**src/rtl/tpu_accum_pkg.sv**
```systemverilog
// Shared constants and state encoding for the float8 vector accumulation sequencer.
package tpu_accum_pkg;

    localparam int TPU_LANES  = 32;
    localparam int TPU_LANE_W = 8;
    localparam int TPU_VEC_W  = TPU_LANES * TPU_LANE_W;

    typedef enum logic [2:0] {
        ACC_IDLE,
        ACC_LOAD,
        ACC_ACCUM,
        ACC_WAIT,
        ACC_OUT
    } acc_state_t;

endpackage

```
**src/rtl/tpu_accum_ctrl.sv**
```systemverilog
// Reduces N float8 vectors to one sum through an external combinational vector adder.
// TPU_ACCUM_PIPE_EN registers the adder's second operand and adds a WAIT state per add.
//
// state     | meaning
// ACC_IDLE  | waiting for start with a non-zero vector count
// ACC_LOAD  | first vector copied straight into the accumulator
// ACC_ACCUM | accept next vector (added directly, or captured into b_reg when pipelined)
// ACC_WAIT  | pipelined build only: accumulate b_reg through the adder
// ACC_OUT   | result held until the consumer takes it
module tpu_accum_ctrl
    import tpu_accum_pkg::*;
#(
    parameter int LANES  = TPU_LANES,
    parameter int LANE_W = TPU_LANE_W,
    parameter int CNT_W  = 8
) (
    input  logic                    clk,
    input  logic                    rst_n,
    input  logic                    start,
    input  logic [CNT_W-1:0]        vec_count,
    output logic                    busy,
    input  logic                    in_valid,
    output logic                    in_ready,
    input  logic [LANES*LANE_W-1:0] in_data,
    output logic [LANES*LANE_W-1:0] add_a,
    output logic [LANES*LANE_W-1:0] add_b,
    input  logic [LANES*LANE_W-1:0] add_sum,
    input  logic                    add_ovf,
    output logic                    out_valid,
    input  logic                    out_ready,
    output logic [LANES*LANE_W-1:0] out_data,
    output logic                    out_ovf
);

    localparam int VEC_W = LANES * LANE_W;

    acc_state_t       state, state_next;
    logic [VEC_W-1:0] acc, acc_next;
    logic [CNT_W-1:0] remaining, remaining_next, rem_dec;
    logic             ovf, ovf_next;
`ifdef TPU_ACCUM_PIPE_EN
    logic [VEC_W-1:0] b_reg, b_next;
`endif

    assign rem_dec = remaining - CNT_W'(1);

    always_ff @(posedge clk or negedge rst_n) begin
        if (!rst_n) begin
            state     <= ACC_IDLE;
            acc       <= '0;
            remaining <= '0;
            ovf       <= 1'b0;
`ifdef TPU_ACCUM_PIPE_EN
            b_reg     <= '0;
`endif
        end else begin
            state     <= state_next;
            acc       <= acc_next;
            remaining <= remaining_next;
            ovf       <= ovf_next;
`ifdef TPU_ACCUM_PIPE_EN
            b_reg     <= b_next;
`endif
        end
    end

    always_comb begin
        state_next     = state;
        acc_next       = acc;
        remaining_next = remaining;
        ovf_next       = ovf;
`ifdef TPU_ACCUM_PIPE_EN
        b_next         = b_reg;
`endif
        case (state)
            ACC_IDLE: begin
                if (start && (vec_count != '0)) begin
                    state_next     = ACC_LOAD;
                    remaining_next = vec_count;
                    ovf_next       = 1'b0;
                end
            end
            ACC_LOAD: begin
                // First vector is copied, so the stale accumulator never reaches the sum.
                if (in_valid) begin
                    acc_next       = in_data;
                    remaining_next = rem_dec;
                    state_next     = (remaining == CNT_W'(1)) ? ACC_OUT : ACC_ACCUM;
                end
            end
            ACC_ACCUM: begin
                if (in_valid) begin
                    remaining_next = rem_dec;
`ifdef TPU_ACCUM_PIPE_EN
                    b_next         = in_data;
                    state_next     = ACC_WAIT;
`else
                    acc_next       = add_sum;
                    ovf_next       = ovf | add_ovf;
                    state_next     = (rem_dec == '0) ? ACC_OUT : ACC_ACCUM;
`endif
                end
            end
`ifdef TPU_ACCUM_PIPE_EN
            ACC_WAIT: begin
                acc_next   = add_sum;
                ovf_next   = ovf | add_ovf;
                state_next = (remaining == '0) ? ACC_OUT : ACC_ACCUM;
            end
`endif
            ACC_OUT: begin
                if (out_ready) begin
                    state_next = ACC_IDLE;
                end
            end
            default: begin
                state_next = ACC_IDLE;
            end
        endcase
    end

    assign busy      = (state != ACC_IDLE);
    assign in_ready  = (state == ACC_LOAD) || (state == ACC_ACCUM);
    assign out_valid = (state == ACC_OUT);
    assign out_data  = acc;
    assign out_ovf   = ovf;
    assign add_a     = acc;
`ifdef TPU_ACCUM_PIPE_EN
    assign add_b     = b_reg;
`else
    assign add_b     = in_data;
`endif

endmodule

```
**config.mk**
```make
export PLATFORM = ihp-sg13g2
export DESIGN_NAME = tpu_accum_ctrl
export DESIGN_NICKNAME = d
export VERILOG_FILES = /design/src/rtl/tpu_accum_pkg.sv /design/src/rtl/tpu_accum_ctrl.sv
export SDC_FILE = /design/constraint.sdc
export NUM_CORES = 1
export LEC_CHECK = 0
export ABC_AREA = 1
export BUFFER_PORTS_ARGS = -buffer_cell sg13g2_buf_1
export CAP_MARGIN = 5
export CORE_AREA = 20 20 427 430
export DETAILED_ROUTE_END_ITERATION = 10
export DIE_AREA = 0 0 447 450
export GPL_ROUTABILITY_DRIVEN = 0
export PLACE_DENSITY_LB_ADDON = 0.05
export RECOVER_POWER = 100
export SYNTH_ARGS = -nofsm -noshare
export SYNTH_HDL_FRONTEND = slang
export SYNTH_SLANG_ARGS = --single-unit
```
**constraint.sdc**
```tcl
create_clock -name clk -period 2.2 [get_ports clk]
set_input_delay 0.44 -clock clk [delete_from_list [all_inputs] [get_ports clk]]
set_output_delay 0.44 -clock clk [all_outputs]
set_load 0.02 [all_outputs]
```
==> impl_metrics.ini, run 1 <==
[timing]
setup_violations = 0
drv_slew = 0
max_clock_freq_mhz = 571.9
final-hold-violation-count = 0
fin_ws_ns = 0.4514
rsz0062_at_grt = false
drv_fanout = 0
finalCritPeriodShare_pct = 79.48
finClkSkew_ns = 0.007272
worst_slew_pin_slew_ns = 0.3535
relSlewSlack_pct = 85.90
fin_crit_ns = 1.749
tns_ns = 0

[logic_synthesis]
syn_nets = 2562
synth_top_cell_by_area = dfrbpq_1
synthCells = 2036
synth_seq_cells = 268
yosys.area.top_type_share_pct = 46.31
syn_area_sq_um = 28350
ys_seq_area_share_pct = 46.31
synth_area_leaders = dfrbpq_1 (46%), buf_1 (14%), o21ai_1 (8.5%)
syn_area_per_cell_sq_um = 13.93
ys_warn_count = 1
ys_types = 25

[status]
status = complete, no violations

[power_and_ir_drop]
power.density_nw_per_um2 = 758.0
leakage_nw = 8141
vdd_drop_max_mv = 10.41

[floorplan]
core_area_sq_um = 164400
ios = 1298
die_h_um = 450
die_w_um = 447
rows = 107
well_tap_count = 0
die_area_sq_um = 201200
initial_core_util_pct = 17.24

[clock_tree]
postCtsSetupRepairBufs = 0
path_clk_slew_ns = 0.03
cts_inserted_buffers = 43
cts_buffer_depth = 3
htreeDepth = 3
ctsHoldBuffers = 0
clkSinkCount = 268
post_cts_resized = 0
cts_tree = done
root_buffer = buf_16
clock_latency_ns = 0.28

[grt]
use_metal2_pct = 19.90
grt_pass1_wl_um = 182900
use_metal4_pct = 0.1969
grt_pass1_vias = 17450
gr-total-overflow = 0
metal3_usage_pct = 14.96
antenna_found_initial = 1
grt_busiest_layer = Metal2
grt_max_degree = 9
grt_usage_pct = 8.667

[setup_path]
cpPeakStageDelay_ns = 0.21
crit_family = buffers and inverters
cp-start-kind = register
cp-end-kind = register
r2r_setup_slack_ns = 0.45
rr_startpoint = state[0]$_DFFE_PN0P_
r2r-end = add_a[103]$_DFFE_PN0P_
cp.arrival_ns = 1.91
worstSetupPathType = register to register
rr_worst_depth = 11
critPathCapture = add_a[103]$_DFFE_PN0P_
critPathBufInv = 5
crit_fanout = 8
crit_chain = nor2_1 > nand2_1 > nand2_1 > inv_1 > nor2_1 > buf_8 > buf_1 > buf_1 > buf_1 > nor2_1 > a21oi_1
crit_start = state[0]$_DFFE_PN0P_
cp.depth = 11
slowest_stage = buf_1
required_ns = 2.36

[routing]
totalWireLength_um = 139300
via_per_inst = 5.368
drc = 0
vias = 16060
drtAntennaViolNets = 0
firstDrtPassIters = 4
drtIter0Drc = 688
wire_per_inst_um = 46.57

[layout]
fin_nets = 3512
most-common-layout-cells = buf_1 (1,529), nor2_1 (272), dfrbpq_1 (268), o21ai_1 (266), a21oi_1 (259)
mostFrequentLayoutCell = buf_1
final_area_sq_um = 36280
drive_gt1_share_pct = 1.906
utilization_pct = 22.06
syn2layout_area_growth_pct = 27.97

[min_path]
hold_class = register to register
min-delay-start = out_ovf$_DFFE_PN0P_

[placed_design]
placed_cell_area_sq_um = 34140
io_buffers = 1297
dp_hpwl_um = 125100
place_worst_setup_slack_ns = 0.5521

[flow_run]
cap_violations = 0
[worst min path at each step]
| stage | cells after the start | slack, ns | end |
|---|---|---|---|
| detailed placement | 2 | 0.31 | add_a[88]$_DFFE_PN0P_ |
| floorplan | 2 | 0.28 | remaining[7]$_DFFE_PN0P_ |
| CTS | 3 | 0.30 | add_a[115]$_DFFE_PN0P_ |
| global route | 3 | 0.31 | add_a[203]$_DFFE_PN0P_ |
| finish | 2 | 0.30 | out_ovf$_DFFE_PN0P_ |
| global placement | 2 | 0.29 | out_ovf$_DFFE_PN0P_ |
[kinds of logic (layout without fill, tap and decap cells)]
family / Yosys count / in the layout / synth area share [%]
compound gates: 527 / 527 / 16.88
buf+inv: 645 / 1600 / 19.68
flops: 268 / 268 / 46.31
other cells: 0 / 1 / 0
simple gates: 595 / 595 / 17.08
xor+xnor: 1 / 1 / 0.05120
[state kept, by name, indices dropped and copies added, names as in the netlist]
name       flops
state          3
remaining      8
add_a        256
out_ovf        1
[stage by stage]
step / instances / power (mW) / hold WS (ns)
2_1_floorplan: 2036 / 18.22 / 0.2821
3_3_place_gp: 2941 / 23.11 / 0.2945
3_5_place_dp: 2941 / 23.06 / 0.3052
4_1_cts: 2991 / 28.06 / 0.2969
5_1_grt: 2992 / 29.36 / 0.3062
6_report: 2992 / 27.50 / 0.3017
[worst min-delay path, cell delays in order (launching register included)]
cell and delay (ns):
dfrbpq_1 0.17, a21oi_1 0.06, nor2_1 0.04
[where the power goes]
part,total [mW],switching (mW),internal [mW]
clock,4.91,1.66,3.24
sequential,11.4,1.70,9.69
combinational,11.2,8.01,3.19
[cell usage after synthesis]
cell type,count
dfrbpq_1,268
nor3_2,1
nor4_1,1
buf_4,8
nand2_1,50
nand4_1,1
o21ai_1,266
xnor2_1,1
a22oi_1,1
nand2_2,2
nand3_1,6
nor2_1,269
inv_1,14
nor2b_2,1
inv_2,2
buf_8,45
nand2b_1,257
nor2_2,3
a21oi_1,259
buf_16,3
buf_1,564
nor2b_1,3
a21o_1,1
buf_2,9
nor3_1,1
[layout make-up]
class	instances	area, sq um
Antenna cell	1	5.443
Timing Repair Buffer	1534	11200
Sequential cell	268	13130
Clock buffer	49	2223
Inverter	16	87.09
Fill cell	11910	128200
Multi-Input combinational cell	1123	9625
Clock inverter	1	10.89
[per-layer routing]
metal | wire [um] | share of wire, %
Metal5 | 368 | 0.26
Metal2 | 71090 | 51
Metal4 | 1924 | 1.4
Metal3 | 65970 | 47
Power figures use the tool's default switching activity.
==> inputs of run 2 (changes only) <==
--- a/config.mk
+++ b/config.mk
@@ -8,9 +8,9 @@
 export ABC_AREA = 1
 export BUFFER_PORTS_ARGS = -buffer_cell sg13g2_buf_1
 export CAP_MARGIN = 5
-export CORE_AREA = 20 20 427 430
+export CORE_AREA = 20 20 422 425
 export DETAILED_ROUTE_END_ITERATION = 10
-export DIE_AREA = 0 0 447 450
+export DIE_AREA = 0 0 442 445
 export GPL_ROUTABILITY_DRIVEN = 0
 export PLACE_DENSITY_LB_ADDON = 0.05
 export RECOVER_POWER = 100
==> constraint.sdc (replaced) <==
create_clock -name clk -period 1.71 [get_ports clk]
set_input_delay 0.342 -clock clk [delete_from_list [all_inputs] [get_ports clk]]
set_output_delay 0.342 -clock clk [all_outputs]
set_load 0.02 [all_outputs]
==> impl_metrics.ini, run 2 (synthesis gave the netlist of run 1 again) <==
[grt]
grt_pass1_wl_um = 179900
grt_busiest_layer = Metal2
grt_max_degree = 9
use_metal4_pct = 0.05327
grt_usage_pct = 8.724
metal3_usage_pct = 15.23
gr-total-overflow = 0
grt_pass1_vias = 17350
use_metal2_pct = 20.04
antenna_found_initial = 3

[clock_tree]
post_cts_resized = 0
path_clk_slew_ns = 0.02
cts_buffer_depth = 3
root_buffer = buf_16
postCtsSetupRepairBufs = 0
cts_inserted_buffers = 43
clkSinkCount = 268
htreeDepth = 3
clock_latency_ns = 0.28
ctsHoldBuffers = 0
cts_tree = done

[routing]
totalWireLength_um = 138600
vias = 16000
via_per_inst = 5.338
drc = 0
wire_per_inst_um = 46.22
drtIter0Drc = 648
drtAntennaViolNets = 0
firstDrtPassIters = 4

[floorplan]
die_area_sq_um = 196700
well_tap_count = 0
core_area_sq_um = 161000
die_h_um = 445
die_w_um = 442
ios = 1298
initial_core_util_pct = 17.61
rows = 106

[power_and_ir_drop]
power.density_nw_per_um2 = 973.6
power_mw = 35.45
vdd_drop_max_mv = 14.53
leakage_nw = 7913

[setup_path]
cp-start-kind = register
path_common_cell = buf_1
crit_chain = nor2_2 > nand2_2 > buf_8 > buf_8 > buf_1 > buf_1 > buf_1 > o21ai_1 > a21oi_1
cpPeakStageDelay_ns = 0.21
crit_family = buffers and inverters
cp-end-kind = register
critPathBufInv = 5
required_ns = 1.86
cp.depth = 9
worstSetupPathType = register to register
crit_fanout = 8
cp.arrival_ns = 1.66
rr_worst_depth = 9
slowest_stage = dfrbpq_1

[timing]
max_clock_freq_mhz = 662.3
setup_violations = 0
fin_crit_ns = 1.510
tns_ns = 0
drv_slew = 0
final-hold-violation-count = 0
finClkSkew_ns = 0.008828
relSlewSlack_pct = 85.87
drv_fanout = 0
worst_slew_pin_slew_ns = 0.3542
finalCritPeriodShare_pct = 88.30
rsz0062_at_grt = false

[layout]
fin_nets = 3519
utilization_pct = 22.62
antenna_cells = 0
drive_gt1_share_pct = 2.535
mostFrequentLayoutCell = buf_1
largest_reg_flops = 256
syn2layout_area_growth_pct = 28.43
stdcell_count = 2998
most-common-layout-cells = buf_1 (1,522), nor2_1 (270), dfrbpq_1 (268), o21ai_1 (266), a21oi_1 (259)

[flow_run]
cap_violations = 0

[placed_design]
dp_cells = 2948
io_buffers = 1297
dp_hpwl_um = 124500

[min_path]
worstHoldPathCells = 3
hold_class = input pin to register

[status]
status = complete, no violations
-- run 2: cell count changes in the layout (fill, tap and decap cells not counted), moves of 2 or more --
cell	before	now
buf_1	1529	1522
buf_2	1	12
buf_8	4	7
nand2_1	51	49
nand2_2	1	3
nor2_1	272	270
nor2_2	0	2
-- run 2: layer usage --
metal	wire length (um)	vias to the layer above	share of wire (%)
Metal4	1083	0	0.78
Metal3	66710	134	48
Metal1	-	8266	-
Metal5	0	-	0
Metal2	70780	7604	51
-- run 2: where the power goes --
| part | switching (mW) | internal, mW | total, mW |
|---|---|---|---|
| sequential | 2.05 | 12.5 | 14.5 |
| clock | 2.17 | 4.17 | 6.35 |
| combinational | 10.4 | 4.18 | 14.6 |
-- run 2: area by class of cell --
type | count | area [sq um]
Clock buffer | 49 | 2223
Clock inverter | 1 | 10.89
Fill cell | 11650 | 124600
Inverter | 16 | 87.09
Multi-Input combinational cell | 1123 | 9644
Sequential cell | 268 | 13130
Timing Repair Buffer | 1541 | 11320
-- run 2: per-stage QoR --
step | area (sq um) | hold slack (ns) | worst slack, ns
global route | 36410 | 0.2015 | 0.04599
finish | 36410 | 0.2703 | 0.2000
CTS | 36510 | 0.1933 | 0.1076
global placement | 34280 | 0.2839 | 0.1274
floorplan | 28350 | 0.2821 | 0.6501
detailed placement | 34280 | 0.2939 | 0.1095
-- run 2: tightest hold or removal path: cells and delay by family --
family                 cells  cell delay [ns]
and+or+nand+nor            1             0.04
AOI/OAI and AO/OA          1             0.08
buffers and inverters      1             0.05
-- run 2: final timing paths --
check | slack (ns) | start | endpoint
worst max-delay path | 0.20 | state[0]$_DFFE_PN0P_ | add_a[0]$_DFFE_PN0P_
min in group asynchronous | 0.49 | rst_n | add_a[63]$_DFFE_PN0P_
worst max register to register | 0.20 | state[0]$_DFFE_PN0P_ | add_a[0]$_DFFE_PN0P_
worst min register to register | 0.30 | out_ovf$_DFFE_PN0P_ | out_ovf$_DFFE_PN0P_
max in group asynchronous | 0.63 | rst_n | add_a[66]$_DFFE_PN0P_
worst min-delay path | 0.27 | add_ovf | out_ovf$_DFFE_PN0P_
==> inputs of run 3 (changes only) <==
--- a/config.mk
+++ b/config.mk
@@ -5,12 +5,12 @@
 export SDC_FILE = /design/constraint.sdc
 export NUM_CORES = 1
 export LEC_CHECK = 0
-export ABC_AREA = 1
+export ABC_AREA = 0
 export BUFFER_PORTS_ARGS = -buffer_cell sg13g2_buf_1
 export CAP_MARGIN = 5
-export CORE_AREA = 20 20 422 425
+export CORE_AREA = 20 20 421 424
 export DETAILED_ROUTE_END_ITERATION = 10
-export DIE_AREA = 0 0 442 445
+export DIE_AREA = 0 0 441 444
 export GPL_ROUTABILITY_DRIVEN = 0
 export PLACE_DENSITY_LB_ADDON = 0.05
 export RECOVER_POWER = 100
==> impl_metrics.ini, run 3 <==
[status]
status = complete, no violations

[layout]
syn2layout_area_growth_pct = 28.75
final_area_sq_um = 36430
antenna_cells = 0
stdcell_count = 2388
drive_gt1_share_pct = 2.889
most-common-layout-cells = buf_1 (1,446), mux2_1 (512), dfrbpq_1 (268), buf_16 (51), nand2_1 (10)
fin_nets = 2909
largest_reg_flops = 256
fill_cells = 11360
mostFrequentLayoutCell = buf_1
utilization_pct = 22.68

[floorplan]
well_tap_count = 0
die_area_sq_um = 195800
die_h_um = 444
ios = 1298
rows = 106
die_w_um = 441
initial_core_util_pct = 17.62
core_area_sq_um = 160600

[grt]
antenna_found_initial = 3
grt_max_degree = 9
grt_pass1_vias = 15110
gr-total-overflow = 0
grt_usage_pct = 8.276
grt_pass1_wl_um = 167700

[power_and_ir_drop]
vdd_drop_max_mv = 10.18
p_int_mw = 24.71
p_seq_share_pct = 39.0
p_sw_mw = 14.20
clkPwrFrac_pct = 16.2
leakage_nw = 7938
p_comb_share_pct = 44.8
power_mw = 38.92
swShare_pct = 36.49
power.density_nw_per_um2 = 1068

[timing]
finalCritPeriodShare_pct = 87.74
worst_slew_pin_slew_ns = 0.4241
fin_crit_ns = 1.500
drv_slew = 0
tns_ns = 0
setup_violations = 0
finClkSkew_ns = 0.005996
rsz0062_at_grt = false
drv_fanout = 0
final-hold-violation-count = 0
fin_hold_ws_ns = 0.2590
relSlewSlack_pct = 83.09
max_clock_freq_mhz = 666.5
fin_ws_ns = 0.2097

[clock_tree]
postCtsSetupRepairBufs = 0
post_cts_resized = 0
clock_latency_ns = 0.28
path_clk_slew_ns = 0.03
ctsHoldBuffers = 0
htreeDepth = 3
cts_inserted_buffers = 43
clkSinkCount = 268
cts_tree = done
cts_buffer_depth = 3
root_buffer = buf_16

[placed_design]
placed_cell_area_sq_um = 34420
io_buffers = 1297
dp_cells = 2338
place_worst_setup_slack_ns = 0.04782
dp_hpwl_um = 117300

[routing]
firstDrtPassIters = 4
route.metal3.wl_um = 62570
totalWireLength_um = 130200
drtAntennaViolNets = 0
vias = 12860
drtIter0Drc = 485
wire_per_inst_um = 54.53
dr_wl_metal4_um = 1390
drc = 0
via_per_inst = 5.387
wl_metal2_um = 66110

[logic_synthesis]
yosys.area.top_type_share_pct = 46.40
syn_area_per_cell_sq_um = 19.46
synth_top_cell_by_area = dfrbpq_1
synth.most_common_cell = buf_1
ys_types = 29
synth_seq_cells = 268
synth_common_cells = buf_1 (514), mux2_1 (512), dfrbpq_1 (268)
ys_seq_area_share_pct = 46.40
ys.flop_type = dfrbpq_1
ys_warn_count = 1
syn_nets = 1980
syn_area_sq_um = 28290
synthCells = 1454
synth_area_leaders = dfrbpq_1 (46%), mux2_1 (33%), buf_1 (13%)

[setup_path]
cp-end-kind = register
cp-start-kind = register
required_ns = 1.87
crit_fanout = 8
cp.arrival_ns = 1.66
worstSetupPathType = register to register

[flow_run]
cap_violations = 0

[min_path]
hold_class = input pin to register
==> run 3: area by class of cell <==
cell class | count | area (sq um) | area share [%]
clock buffers | 49 | 2223 | 6.101
inverters | 7 | 43.55 | 0.1195
clock inverters | 1 | 10.89 | 0.02988
repair buffers | 1464 | 10850 | 29.79
multi-input cells | 599 | 10170 | 27.92
flip-flops and latches | 268 | 13130 | 36.04
==> run 3: final timing paths <==
kind                                      start                endpoint  slack (ns)  cells after the start
min in group asynchronous                 rst_n  add_a[196]$_DFFE_PN0P_        0.55                      2
setup / recovery           state[1]$_DFFE_PN0P_   add_a[77]$_DFFE_PN0P_        0.21                      6
hold reg to reg             out_ovf$_DFFE_PN0P_     out_ovf$_DFFE_PN0P_        0.29                      2
setup reg to reg           state[1]$_DFFE_PN0P_   add_a[77]$_DFFE_PN0P_        0.21                      6
hold / removal                        out_ready    state[2]$_DFFE_PN0P_        0.26                      3
max in group asynchronous                 rst_n    add_a[0]$_DFFE_PN0P_        0.55                      4
==> run 3: power by group through the flow <==
stage | Clock (mW) | Sequential (mW) | Combinational (mW)
floorplan | 0 | 15.8 | 11.2
global placement | 0 | 15.4 | 18.2
detailed placement | 0 | 15.3 | 18.1
CTS | 6.43 | 15.3 | 18.1
global route | 6.69 | 15.6 | 18.8
finish | 6.31 | 15.2 | 17.4
==> run 3: metal layers <==
metal | vias up | part of all wire, % | global-route usage (%)
Metal5 | - | 0.11 | 0.02925
Metal4 | 4 | 1.1 | 0.09612
Metal3 | 123 | 48 | 14.47
Metal2 | 6176 | 51 | 18.91
Metal1 | 6561 | - | -
==> run 3: logic make-up (layout without fill, tap and decap cells) <==
family,count (synthesis),in the layout,share of synthesized area (%)
AOI/OAI and AO/OA,26,26,1.019
xor gates and xnor gates,1,1,0.05130
buffers and inverters,587,1521,17.63
DFF,268,268,46.40
muxes,512,512,32.83
and+or+nand+nor,60,60,2.065
==> run 3: critical path, stage by stage (launching register included) <==
cell and delay, ns:
dfrbpq_1 0.26, xor2_1 0.15, and2_1 0.15, buf_8 0.12, buf_1 0.22, buf_1 0.26, mux2_1 0.21
